<file path="src/rtl/led_pkg.sv">
// Shared encodings for the LED display core: display modes and sweep FSM states.
package led_pkg;

   typedef enum logic [1:0] {
      MODE_BIN   = 2'd0,
      MODE_BAR   = 2'd1,
      MODE_BLINK = 2'd2,
      MODE_SWEEP = 2'd3
   } mode_t;

   typedef enum logic {
      SWEEP_UP   = 1'b0,
      SWEEP_DOWN = 1'b1
   } sweep_t;

endpackage

</file>
<file path="src/rtl/led_pwm.sv">
// Free-running PWM counter with duty compare; all-ones brightness means always on.
module led_pwm #(
   parameter int PWM_BITS = 4
) (
   input  logic                clk,
   input  logic                rst_n,
   input  logic [PWM_BITS-1:0] brightness,
   output logic                pwm_on
);

   logic [PWM_BITS-1:0] pwm_cnt;

   always_ff @(posedge clk or negedge rst_n) begin
      if (!rst_n) pwm_cnt <= '0;
      else        pwm_cnt <= pwm_cnt + PWM_BITS'(1);
   end

   // Plain compare can never reach 100% duty, so full-scale is special-cased.
   always_comb pwm_on = (&brightness) || (pwm_cnt < brightness);

endmodule

</file>
<file path="src/rtl/led_display_core.sv">
// LED display core: captures a value and mode, renders binary/bar/blink/sweep patterns
// gated by a global PWM brightness.
//
//  state      | meaning
//  SWEEP_UP   | sweep position moves toward LED_COUNT-1 on each step tick
//  SWEEP_DOWN | sweep position moves toward 0 on each step tick
module led_display_core
   import led_pkg::*;
#(
   parameter int INPUT_WIDTH = 32,
   parameter int LED_COUNT   = 8,
   parameter int PWM_BITS    = 4,
   parameter int STEP_DIV    = 1000000
) (
   input  logic                   clk,
   input  logic                   rst_n,
   input  logic                   enable,
   input  logic [INPUT_WIDTH-1:0] num_in,
   input  logic [1:0]             mode,
   input  logic [PWM_BITS-1:0]    brightness,
   output logic [LED_COUNT-1:0]   led_out,
   output logic                   overflow
);

   localparam int POS_W  = $clog2(LED_COUNT);
   localparam int STEP_W = $clog2(STEP_DIV);
   localparam int CMP_W  = (INPUT_WIDTH > 6) ? INPUT_WIDTH : 6;
   localparam logic [POS_W-1:0]  POS_LAST  = POS_W'(LED_COUNT - 1);
   localparam logic [STEP_W-1:0] STEP_LAST = STEP_W'(STEP_DIV - 1);

   logic [INPUT_WIDTH-1:0] num_q;
   mode_t                  mode_q;
   mode_t                  mode_eff;
   logic [STEP_W-1:0]      step_cnt;
   logic                   tick;
   logic                   blink_ph;
   logic                   enter_sweep;
   sweep_t                 state, state_n;
   logic [POS_W-1:0]       pos, pos_n;
   logic                   pwm_on;
   logic [CMP_W-1:0]       num_cmp;
   logic                   over;
   logic [LED_COUNT-1:0]   bar;
   logic [LED_COUNT-1:0]   pattern;

   led_pwm #(.PWM_BITS(PWM_BITS)) u_pwm (
      .clk        (clk),
      .rst_n      (rst_n),
      .brightness (brightness),
      .pwm_on     (pwm_on)
   );

   always_ff @(posedge clk or negedge rst_n) begin
      if (!rst_n) begin
         num_q  <= '0;
         mode_q <= MODE_BIN;
      end else if (enable) begin
         num_q  <= num_in;
         mode_q <= mode_t'(mode);
      end
   end

   assign tick        = (step_cnt == STEP_LAST);
   assign mode_eff    = enable ? mode_t'(mode) : mode_q;
   assign enter_sweep = enable && (mode_t'(mode) == MODE_SWEEP) && (mode_q != MODE_SWEEP);

   // Entering sweep restarts the step timer so the first position gets a full step.
   always_ff @(posedge clk or negedge rst_n) begin
      if (!rst_n) begin
         step_cnt <= '0;
         blink_ph <= 1'b0;
      end else begin
         if (enter_sweep || tick) step_cnt <= '0;
         else                     step_cnt <= step_cnt + STEP_W'(1);
         if (tick) blink_ph <= ~blink_ph;
      end
   end

   always_ff @(posedge clk or negedge rst_n) begin
      if (!rst_n) begin
         state <= SWEEP_UP;
         pos   <= '0;
      end else begin
         state <= state_n;
         pos   <= pos_n;
      end
   end

   always_comb begin
      state_n = state;
      pos_n   = pos;
      if (enter_sweep) begin
         state_n = SWEEP_UP;
         pos_n   = '0;
      end else if (tick && (mode_eff == MODE_SWEEP)) begin
         case (state)
            SWEEP_UP: begin
               if (pos == POS_LAST) begin
                  state_n = SWEEP_DOWN;
                  pos_n   = pos - POS_W'(1);
               end else begin
                  pos_n   = pos + POS_W'(1);
               end
            end
            default: begin
               if (pos == '0) begin
                  state_n = SWEEP_UP;
                  pos_n   = pos + POS_W'(1);
               end else begin
                  pos_n   = pos - POS_W'(1);
               end
            end
         endcase
      end
   end

   // Compare at a width that holds both the full input and LED_COUNT, so huge values never wrap.
   assign num_cmp = CMP_W'(num_q);
   assign over    = (num_cmp > CMP_W'(LED_COUNT));

   always_comb begin
      bar = '0;
      for (int i = 0; i < LED_COUNT; i++) bar[i] = (num_cmp > CMP_W'(i));
   end

   always_comb begin
      pattern = '0;
      case (mode_q)
         MODE_BIN:   pattern = LED_COUNT'(num_q);
         MODE_BAR:   pattern = bar;
         MODE_BLINK: pattern = over ? {LED_COUNT{blink_ph}} : bar;
         MODE_SWEEP: pattern = LED_COUNT'(1) << pos;
         default:    pattern = '0;
      endcase
   end

   always_ff @(posedge clk or negedge rst_n) begin
      if (!rst_n) begin
         led_out  <= '0;
         overflow <= 1'b0;
      end else begin
         led_out  <= pwm_on ? pattern : '0;
         overflow <= over && ((mode_q == MODE_BAR) || (mode_q == MODE_BLINK));
      end
   end

endmodule

</file>
<file path="config.mk">
export PLATFORM = ihp-sg13g2
export DESIGN_NAME = led_display_core
export DESIGN_NICKNAME = d
export VERILOG_FILES = /design/src/rtl/led_pkg.sv /design/src/rtl/led_pwm.sv /design/src/rtl/led_display_core.sv
export SDC_FILE = /design/constraint.sdc
export NUM_CORES = 1
export LEC_CHECK = 0
export BUFFER_PORTS_ARGS = -buffer_cell sg13g2_buf_2
export CAP_MARGIN = 20
export CORE_UTILIZATION = 57
export DETAILED_ROUTE_END_ITERATION = 10
export PLACE_DENSITY = 0.83
export SETUP_SLACK_MARGIN = 0.2
export SLEW_MARGIN = 10
export SYNTH_ARGS = -nofsm -noshare
export SYNTH_HDL_FRONTEND = slang
export SYNTH_SLANG_ARGS = --single-unit
</file>
<file path="constraint.sdc">
create_clock -name clk -period 1.5 [get_ports clk]
set_input_delay 0.3 -clock clk [delete_from_list [all_inputs] [get_ports clk]]
set_output_delay 0.3 -clock clk [all_outputs]
set_load 0.03 [all_outputs]
</file>
==> summary.md, run 1 <==
The worst-case IR drop observed on VDD is 5900 uV. The run gives 0 as the number of setup violations in the final report. The synthesized-area fraction occupied by xor and xnor cells was 0.0555; the maximum count of clock buffers along a single path was 2.

Traced cell by cell, the critical path runs through nand4_1 -> buf_2 -> nor2_2 -> nand4_1 -> buf_2 -> nor2_2 -> buf_1 -> nand3_1 -> nand4_1. The run gives 1 as the yosys synthesis warning count. Slowest library cell on the worst path: dfrbpq_2.

The tools report the remaining design rule violation count as 0. Row generation in the floorplan step produced 27 rows. In this run, CTS created clock tree buffers numbering 17. The cell at the root of the clock tree was buf_4. The power density over the cells was 618 nW/um^2; the level count of the clock H-tree was 4. The post-route core utilization was 0.699. The clock reaches the later pin of the worst-skew pair after 0.33 ns. Area growth from synthesis to layout: 19.1%. The logs give 6270 sq um for the mapped cell area and 0.562 for the share of synthesized area occupied by flip-flops and latches. The number of failing hold endpoints at the final stage was 0. The number of antenna diodes in the final layout is 0. For the number of unique standard cell types used by synthesis, the log shows 30.

The compound-gate portion of the synthesized area was 0.0630; the height of the die was 140 um. The smallest setup slack after layout came out at 0.194 ns. For the number of vias after detailed routing, the log shows 2603. The fraction of final layout cells sized beyond drive strength 1 is 0.214. The checks that failed: fanout limit. The mux cell area share after synthesis works out to 0.0984. The clock tree skew after final layout is 0.00451 ns. Dividing the detail-routed via count by the number of cells gives 6.07. The run finished, with violations left. The floorplan step defined a die boundary enclosing 19600 sq um.

For the worst setup path, the data required time is 1.71 ns. The logs give 0 for the number of violations of the max-capacitance limit and 7700 um for the detailed placement HPWL. Worst min-delay path class: input port to register. The tools report the number of max-fanout violations in the final report as 1. The dominant combinational cell family by area after synthesis was simple AND/OR/NAND/NOR gates. CTS saw 72 sinks. Maximum frequency from static timing analysis: 0.766 GHz. The run gives 0.551 as the final RePlAce weighted congestion.

After routing the design area is 7470 sq um. The tools report the number of nets at the end of the flow as 464. Launching element type of the critical path: a register.

After clock tree synthesis, the clock-pin slew on the worst setup and hold paths is 0.03 ns. The final cycle utilization of the critical path was 0.871; the initial cell density of the core was 0.587. Among the stages of the critical path, the cell type that occurs most often is nand4_1. The via count of the first global-routing pass is 2710, and the width of the die is 140 um. In this run the worst path has a maximum fanout of 6. TritonCTS built the clock tree.

The startpoint of the tightest hold check path is num_in[22]. Pin placement for this block handled 50 I/O pins. In the final timing run, aggregate negative setup slack is 0 ns. Net count after synthesis: 365. Dividing the detail-routed wire length by the instance count gives 24.8 um. Entering global routing, the biggest net connects 17 pins. The logs give 160 for the initial DRC count and 4 for the first-pass iteration count of the detailed router. The startpoint of the worst-slack reg-to-reg timing path was step_cnt[0]. After synthesis the netlist holds a flip-flop and latch count of 72. Counting I/O delays and the setup requirement, the final critical path takes 1.31 ns.

The worst slew slack as a fraction of its limit was 0.854; the biggest cell delay along the critical path was 0.21 ns. The tools report the endpoint kind of the worst setup timing path as a register. In this run the tool buffered the top-level ports with 49 buffer cells.

Tracing the worst setup path back leads to its startpoint at step_cnt[0]. STA puts the critical path data arrival time at 1.51 ns. The tools report the all-layer global routing usage as 0.0769. The simple-gate area share of the yosys netlist works out to 0.195.

A synthesized cell averages 19.4 sq um. Timing analysis after detailed placement gives a worst setup slack of 0.141 ns. Once detail routing completed, the nets flagged for antenna violations numbered 0. In this run the cell area measured after placement is 6840 sq um. Initial antenna violation count: 0. The wire length reported by the detailed router was 10600 um; the count of inserted tapcells was 0. The kind of critical path was register to register. For the synthesized instance count, the log shows 324. The logs give 16700 um for the global-route wire length before repair and 0 for the count of pins over their slew limit. The actual slew at the worst max-slew pin is 0.367 ns, and the final standard cell count with taps included and fillers excluded is 429.

The analysis attributes to cell leakage a power of 246 nW. Setup repair after global routing could not meet its margin everywhere. The region available for standard cell placement spans 10700 sq um. Global routing finished with a remaining overflow of 0.

Including well taps, the total number of placed cells is 391.
## logic make-up (layout without fill, tap and decap cells)
family          after synthesis  in the layout
simple gates                135            135
flops                        72             72
compound gates               37             37
mux                          34             34
xor+xnor                     24             24
buf+inv                      22            127
## final timing paths
| path | to | slack, ns | depth (start not counted) |
|---|---|---|---|
| worst min-delay path | num_cmp[22] | 0.16 | 2 |
| min in group asynchronous | num_cmp[1] | 0.34 | 2 |
| max in group asynchronous | num_cmp[27] | 0.93 | 3 |
| worst min register to register | step_cnt[0] | 0.30 | 1 |
| worst max register to register | pos[1] | 0.19 | 9 |
| worst max-delay path | pos[1] | 0.19 | 9 |
## cells in the final DEF, fill, tap and decap left out, types with 3 or more instances in the layout
cell type / count
a22oi_1: 8
nand2_1: 21
nand3_1: 15
xor2_1: 12
buf_8: 16
dfrbpq_2: 3
a21oi_1: 8
mux2_1: 34
dfrbpq_1: 69
and4_1: 3
a221oi_1: 3
buf_2: 57
o21ai_1: 9
buf_1: 36
nand4_1: 9
nor2_2: 4
inv_1: 16
xnor2_1: 12
nor3_1: 14
nand3b_1: 3
nor4_1: 6
nor2b_1: 6
nor2_1: 26
a21o_1: 8
nor4_2: 6
nand2b_1: 8
and2_1: 7
## flip-flops by register name, indices dropped and copies added, names as in the netlist
| signal | flops |
|---|---|
| blink_ph | 1 |
| led_out | 8 |
| mode_q | 2 |
| num_cmp | 32 |
| overflow | 1 |
| pos | 3 |
| state | 1 |
| step_cnt | 20 |
| u_pwm.pwm_cnt | 4 |
## metal layers
metal / GRT usage / wire length, um / up-vias
Metal4: 0 / 342 / 0
Metal5: 0 / 0 / -
Metal2: 0.204 / 5910 / 1138
Metal3: 0.114 / 4390 / 60
Metal1: - / - / 1405
## through the flow
step / total power, mW / hold slack [ns]
2_1_floorplan: 3.13 / 0.272
3_3_place_gp: 3.27 / 0.294
3_5_place_dp: 3.29 / 0.295
4_1_cts: 4.62 / 0.140
5_1_grt: 4.78 / 0.116
6_report: 4.61 / 0.158
## final cells by class
| cell class | instances | area (sq um) |
|---|---|---|
| inverters | 8 | 43.5 |
| fillers | 496 | 3210 |
| clock buffers | 17 | 392 |
| flip-flops and latches | 72 | 3530 |
| multi-input cells | 230 | 2670 |
| repair buffers | 94 | 793 |
| clock inverters | 8 | 43.5 |
## report_power, final
group          internal, mW  total [mW]  switching, mW
registers              2.81        2.91         0.0954
clock network         0.818        1.32          0.498
logic                 0.196       0.392          0.197
## cell usage after synthesis
library cell | count | area, sq um
a21o_1 | 8 | 102
or2_1 | 1 | 9.07
nor2_1 | 28 | 203
inv_1 | 8 | 43.5
nor4_1 | 12 | 131
nand2_1 | 22 | 160
mux2_1 | 34 | 617
nor2_2 | 2 | 21.8
buf_4 | 2 | 29.0
nor3_1 | 14 | 127
buf_1 | 11 | 79.8
nand2_2 | 1 | 10.9
xnor2_1 | 12 | 174
a221oi_1 | 3 | 43.5
nor2b_1 | 6 | 54.4
nand4_1 | 9 | 98.0
and3_1 | 2 | 25.4
or3_1 | 1 | 12.7
and2_1 | 7 | 63.5
nor3_2 | 1 | 16.3
nand2b_1 | 8 | 72.6
dfrbpq_1 | 72 | 3530
nand3_1 | 15 | 136
buf_2 | 1 | 9.07
a22oi_1 | 8 | 86.8
and4_1 | 3 | 43.5
nand3b_1 | 3 | 38.1
o21ai_1 | 9 | 81.6
a21oi_1 | 9 | 81.6
xor2_1 | 12 | 174
## repair_timing
| action | 4_1_cts | 5_1_grt |
|---|---|---|
| setup buffers | 3 | 10 |
| endpoints found under the hold margin | 0 | 0 |
| pin swaps | 3 | 14 |
| setup endpoints to repair | 20 | 26 |
| hold buffers | 0 | 0 |
| gates resized for setup | 3 | 14 |
## worst max-delay path: cells and delay by family, from the launching register on
kind	cells	cell delay (ns)
DFF	1	0.21
and+or+nand+nor	6	0.59
buffers and inverters	3	0.38
Note: power is estimated with default switching activity, not from simulation.
==> inputs of run 2 (changes only) <==
- CORE_MARGIN: not set -> 20
- CORE_UTILIZATION: 57 -> 41
- PLACE_DENSITY: 0.83 -> 0.63
==> summary.md, run 2 (synthesis gave the netlist of run 1 again) <==
Entering global routing, the biggest net connects 17 pins. For the final routed database, the setup TNS stands at 0 ns. The initial antenna violation count is 0. For the worst setup path, the data arrival time is 1.42 ns.

Leaving out fill and tap cells, the most frequent cell in the layout is dfrbpq_1. The count of inserted tapcells came out at 0. Buffers inserted during clock tree synthesis total 17. Power spread over the standard cell area amounts to 617 nW/um^2. The floorplan step defined a core boundary enclosing 14900 sq um. The final RePlAce weighted congestion came out at 0.522. In the routed layout, each cell is associated on average with a via count of 5.99. The final reports fail on fanout limit. STA puts the critical path data required time at 1.70 ns.

The final instance area was 7450 sq um. The run gives 16500 um as the global-route wire length before repair. The average wire per standard cell was 24.2 um. Leaving out fill and tap cells, the most frequent cells in the layout are 70 x dfrbpq_1, 53 x buf_2, 36 x buf_1, 34 x mux2_1, 26 x nor2_1. Input and output buffers added on the ports amount to 49. The launching element type of the critical path is a register. For the number of routed nets with antenna violations, the log shows 0. The run gives 1 as the number of max-fanout violations in the final report. The worst path meets setup with 0.278 ns of slack.

The number of nets at the end of the flow was 463. Clock latency on the worst-skew pair, taken at its later pin, is 0.33 ns. The tools report the clock tree skew after final layout as 0.00323 ns.

The run gives 0 as the count of pins over their slew limit. The tools report the via count of the first global-routing pass as 2751. The worst-case IR drop observed on VDD is 6340 uV. For the worst slew slack as a fraction of its limit, the log shows 0.861. The net switching fraction of the power was 0.169; the global route total overflow was 0. The number of hold buffers added after CTS was 0.

Derived from the worst setup path, the maximum achievable clock frequency is 0.818 GHz. The first-pass iteration count of the detailed router is 4, and the number of clock sinks seen by CTS is 72. In this run the cell area measured after placement is 6860 sq um. Setup violations remaining at the end of the flow were counted as 0. Setup repair after global routing left no endpoint under its margin.

The total power after layout was 4.60 mW. The fraction of power consumed by the clock network was 0.289. The height of the die works out to 164 um. Clock tree synthesis selected as its root buffer the cell buf_4. The logs give 3.82 mW for the cell-internal power and 0.0870 ns for the pre-CTS setup slack.

The number of flip-flops in the largest register is 32, and the clock-pin slew on the worst setup and hold paths is 0.03 ns. Along the worst path, the maximum fanout reaches 3. The final cycle utilization of the critical path is 0.815, and the final critical-path required period is 1.22 ns. The run finished, with violations left. For the all-layer global routing usage, the log shows 0.0550. The logs give 0 for the number of failing hold endpoints at the final stage and 10400 um for the wire length reported by the detailed router. For this design the total switching power over the nets is 0.779 mW. For the area of the die, the log shows 26800 sq um. The area growth from synthesis to layout is 18.8%. After detailed routing, the wire length on Metal2 is 5070 um. No sink is reached through more buffers than the 2 on the longest clock path.

The combinational share of power is 0.082. The floorplan has 32 rows. After detailed routing, the number of remaining DRC violations is 0.

The logs give 0 for the number of violations of the max-capacitance limit and 5100 um for the total Metal3 wirelength after detailed routing. Initial DRC count: 78. TritonCTS built the clock tree. From left edge to right edge, the die measures 164 um.

The tools report the initial cell density of the core as 0.420. Traced cell by cell, the critical path runs through nor4_1 -> nand4_1 -> buf_2 -> nor2_2 -> buf_1 -> and4_1 -> a221oi_1 -> a21oi_1. The tools report the number of vias after detailed routing as 2562. For this design the static power due to leakage is 509 nW. For this run, the slowest stage of the critical path takes 0.19 ns. Kind of critical path: register to register. The post-route core utilization was 0.499; the antenna diode instance count was 0. The tools report the endpoint kind of the worst setup timing path as a register. At the pin with the least slew margin, the transition time is 0.349 ns. In this run the number of H-tree levels came out at 4.

The run gives 172 um as the Metal4 layer wire length in the routed design. For this design, the slowest cell found on the critical path is dfrbpq_1. The fraction of final layout cells sized beyond drive strength 1 was 0.201; the detailed placement HPWL was 7740 um. During I/O placement, the number of pins put on the boundary was 50. In this run the worst hold path is classified as input port to asynchronous set/reset pin.

Fraction of power consumed by sequential logic: 0.629.
-- run 2: changes by cell type in the layout (fill, tap and decap cells not counted), moves of 2 or more --
cell    delta
buf_2      -4
nor4_1     +4
buf_8      +2
nor4_2     -4
-- run 2: timing repair --
| item | in CTS | in global routing |
|---|---|---|
| setup endpoints to repair | 26 | 25 |
| setup buffers | 4 | 7 |
| pin swaps | 3 | 6 |
| resized for setup | 2 | 7 |
-- run 2: final cells by class --
class	count	area, sq um
clock inverters	8	43.5
inverters	8	43.5
repair buffers	93	818
multi-input cells	230	2620
fillers	853	7470
flip-flops and latches	72	3530
clock buffers	17	392
-- run 2: critical path, delay by kind of cell (launching register included) --
kind	cells	cell delay [ns]
and+or+nand+nor	4	0.55
buffers and inverters	2	0.21
DFF	1	0.19
AOI/OAI and AO/OA	2	0.14
-- run 2: metal layers --
metal / share of wire / track usage
Metal2: 0.49 / 0.126
Metal4: 0.017 / 0
Metal3: 0.49 / 0.0968
Metal5: 0.00048 / 0
-- run 2: power by group through the flow --
stage / Combinational, mW / Sequential (mW) / Clock, mW
floorplan: 0.210 / 2.92 / 0
global placement: 0.374 / 2.91 / 0
detailed placement: 0.376 / 2.91 / 0
CTS: 0.380 / 2.89 / 1.36
global route: 0.418 / 2.91 / 1.43
finish: 0.376 / 2.89 / 1.33
-- run 2: path summary, 6_finish.rpt --
check | from | end | slack (ns) | depth (start not counted)
max reg2reg | num_cmp[4] | led_out[7] | 0.28 | 8
min reg2reg | step_cnt[0] | step_cnt[0] | 0.28 | 1
max in group asynchronous | rst_n | num_cmp[24] | 0.86 | 3
min in group clk | num_in[22] | num_cmp[22] | 0.15 | 2
max | num_cmp[4] | led_out[7] | 0.28 | 8
min | rst_n | state | 0.14 | 1
-- run 2: through the flow --
stage / hold slack, ns / std cells
floorplan: 0.272 / 324
global placement: 0.292 / 392
detailed placement: 0.307 / 392
CTS: 0.135 / 421
global route: 0.121 / 428
finish: 0.143 / 428
==> inputs of run 3 (changes only) <==
- clock period: 1.5 -> 1.2 ns (I/O delays scaled with it)
==> summary.md, run 3 (synthesis gave the netlist of run 1 again) <==
The maximum fanout along the worst path is 3. STA classifies the critical path startpoint as a register. The fraction of power consumed by sequential logic is 0.604. Setup total negative slack on the finished layout was measured at 0 ns.

After detailed routing, the number of remaining DRC violations is 0. The average wire per standard cell is 23.2 um. Counting every sink on the clock net gives 72.

The total clock buffers created by CTS is 17, and the area growth from synthesis to layout is 27.6%. Dividing total power by cell area gives a power density of 744 nW/um^2. The pre-CTS setup slack is -0.0335 ns. The combinational share of power came out at 0.100. The tools report the number of fillers in the final layout as 822. The internal power of the cells totals 4.91 mW. Number of flip-flops in the largest register: 32. The count of pins over their slew limit came out at 0. At the pin with the least slew margin, the transition time is 0.241 ns. The tools report the maximum number of pins on one net before global-route repair as 17. The clock latency at the later pin of the worst-skew pair was 0.33 ns; the number of routed nets with antenna violations was 0.

On the final layout, the worst clock skew is 0.00481 ns. Area of the die: 26800 sq um. Setup violations remaining at the end of the flow were counted as 0. The final cycle utilization of the critical path came out at 0.979. The via count of the first global-routing pass is 2855, and the level count of the clock H-tree is 4. For the final hold slack, the log shows 0.0961 ns. The final critical-path required period was 1.18 ns. The initial antenna violation count was 0.

The worst path meets setup with 0.0247 ns of slack. The worst voltage drop across the vdd grid is 10800 uV, and the width of the die is 164 um. The height of the die works out to 164 um. Cell area reported after detailed placement: 7170 sq um. Vias per cell: 5.83.

The count of port buffers added during placement was 49. After global routing the overflow that remains totals 0. Row generation in the floorplan step produced 32 rows. The checks that failed: fanout limit.

The number of vias after detailed routing came out at 2711. The tool flagged a number of max-cap violations equal to 0. The Metal4 layer wire length in the routed design is 216 um, and the maximum frequency from static timing analysis is 0.851 GHz.

The floorplan step defined a core boundary enclosing 14900 sq um. The initial cell density of the core was 0.420; the leakage power total was 483 nW. The wire length reported by the detailed router was 10800 um; the total Metal3 wirelength after detailed routing was 5120 um.

The instance count along the most critical hold path was 2. The fraction of final layout cells sized beyond drive strength 1 was 0.275; the number of nets at the end of the flow was 493. After clock tree synthesis, the clock-pin slew on the worst setup and hold paths is 0.03 ns. For the total of hold buffers inserted after clock tree synthesis, the log shows 0. Detailed placement HPWL: 8000 um. For the initial DRC count, the log shows 106. The first global-routing pass estimated 17200 um of wire.

Final instance area: 8010 sq um. In the layout the commonest cells are 64 x dfrbpq_1, 64 x buf_1, 55 x buf_2, 34 x mux2_1, 25 x buf_8. Setup repair after global routing could not meet its margin everywhere. The number of max-fanout violations in the final report was 1.

The endpoint kind of the worst setup timing path is a register. For this design the total switching power over the nets is 1.04 mW. The final RePlAce weighted congestion came out at 0.531. The number of cells on the worst reg-to-reg path is 7, and the antenna diode instance count is 0.

The worst slew slack as a fraction of its limit came out at 0.904. For the total routed wire length on the Metal2 layer, the log shows 5470 um. Clock tree synthesis selected as its root buffer the cell buf_4.

Number of failing hold endpoints at the final stage: 0. For this design the top-level I/O count stands at 50. No sink is reached through more buffers than the 2 on the longest clock path. The tools report the count of inserted tapcells as 0. The first-pass iteration count of the detailed router is 5.

The flow ran to the end, but the final reports show violations. The tools report the fraction of power consumed by the clock network as 0.295. The all-layer global routing usage came out at 0.0571.

For the arrival time at the worst endpoint, the log shows 1.38 ns. The critical path in this run is classified as register to register. TritonCTS built the clock tree.

At the worst endpoint, the required time is 1.40 ns. Worst min-delay path class: input port to register. The net switching fraction of the power came out at 0.175.
## run 3: cell count changes in the layout (fill, tap and decap cells not counted), sizes merged
cell  delta
buf     +37
## run 3: power by group through the flow
stage               combinational, mW  sequential, mW  clock [mW]
detailed placement              0.564            3.62           0
finish                          0.598            3.60        1.76
global route                    0.660            3.61        1.91
CTS                             0.598            3.59        1.80
floorplan                       0.265            3.66           0
global placement                0.550            3.61           0
## run 3: critical path, stage by stage, from the launching register on
cell      delay, ns
dfrbpq_1       0.19
nor4_2         0.15
nand4_1        0.18
nor2_2         0.13
buf_2          0.11
and4_1         0.14
a221oi_1       0.05
a21oi_1        0.09
## run 3: final timing paths
kind                        startpoint     endpoint  slack (ns)
max                        num_cmp[21]   led_out[7]        0.02
min                         num_in[15]  num_cmp[15]         0.1
max reg2reg                num_cmp[21]   led_out[7]        0.02
min reg2reg                   blink_ph     blink_ph        0.30
max in group asynchronous        rst_n   led_out[7]        0.70
min in group asynchronous        rst_n  step_cnt[1]        0.13
## run 3: metal layers
layer,up-vias,share of wire,global-route usage
Metal1,1481,-,-
Metal2,1188,0.51,0.137
Metal3,42,0.47,0.0964
Metal4,0,0.020,0
Metal5,-,0,0
## run 3: timing repair
item	in CTS	in global routing
endpoints found under the setup margin	30	32
pin swaps	15	15
setup buffers	8	5
hold endpoints to repair	0	0
resized for setup	24	20
## run 3: final cells by class
cell class	instances	area, sq um	share of cell area
clock buffers	24	443	0.0553
clock inverters	8	43.5	0.00544
inverters	8	43.5	0.00544
multi-input cells	230	2780	0.347
flip-flops and latches	72	3540	0.442
repair buffers	123	1150	0.144
## run 3: stage by stage
step / utilization / total power, mW / instances
after global placement: 0.481 / 4.16 / 420
final: 0.536 / 5.95 / 465
after CTS: 0.527 / 5.99 / 460
after detailed placement: 0.481 / 4.18 / 420
after floorplan: - / 3.93 / 324
after global routing: 0.536 / 6.18 / 465
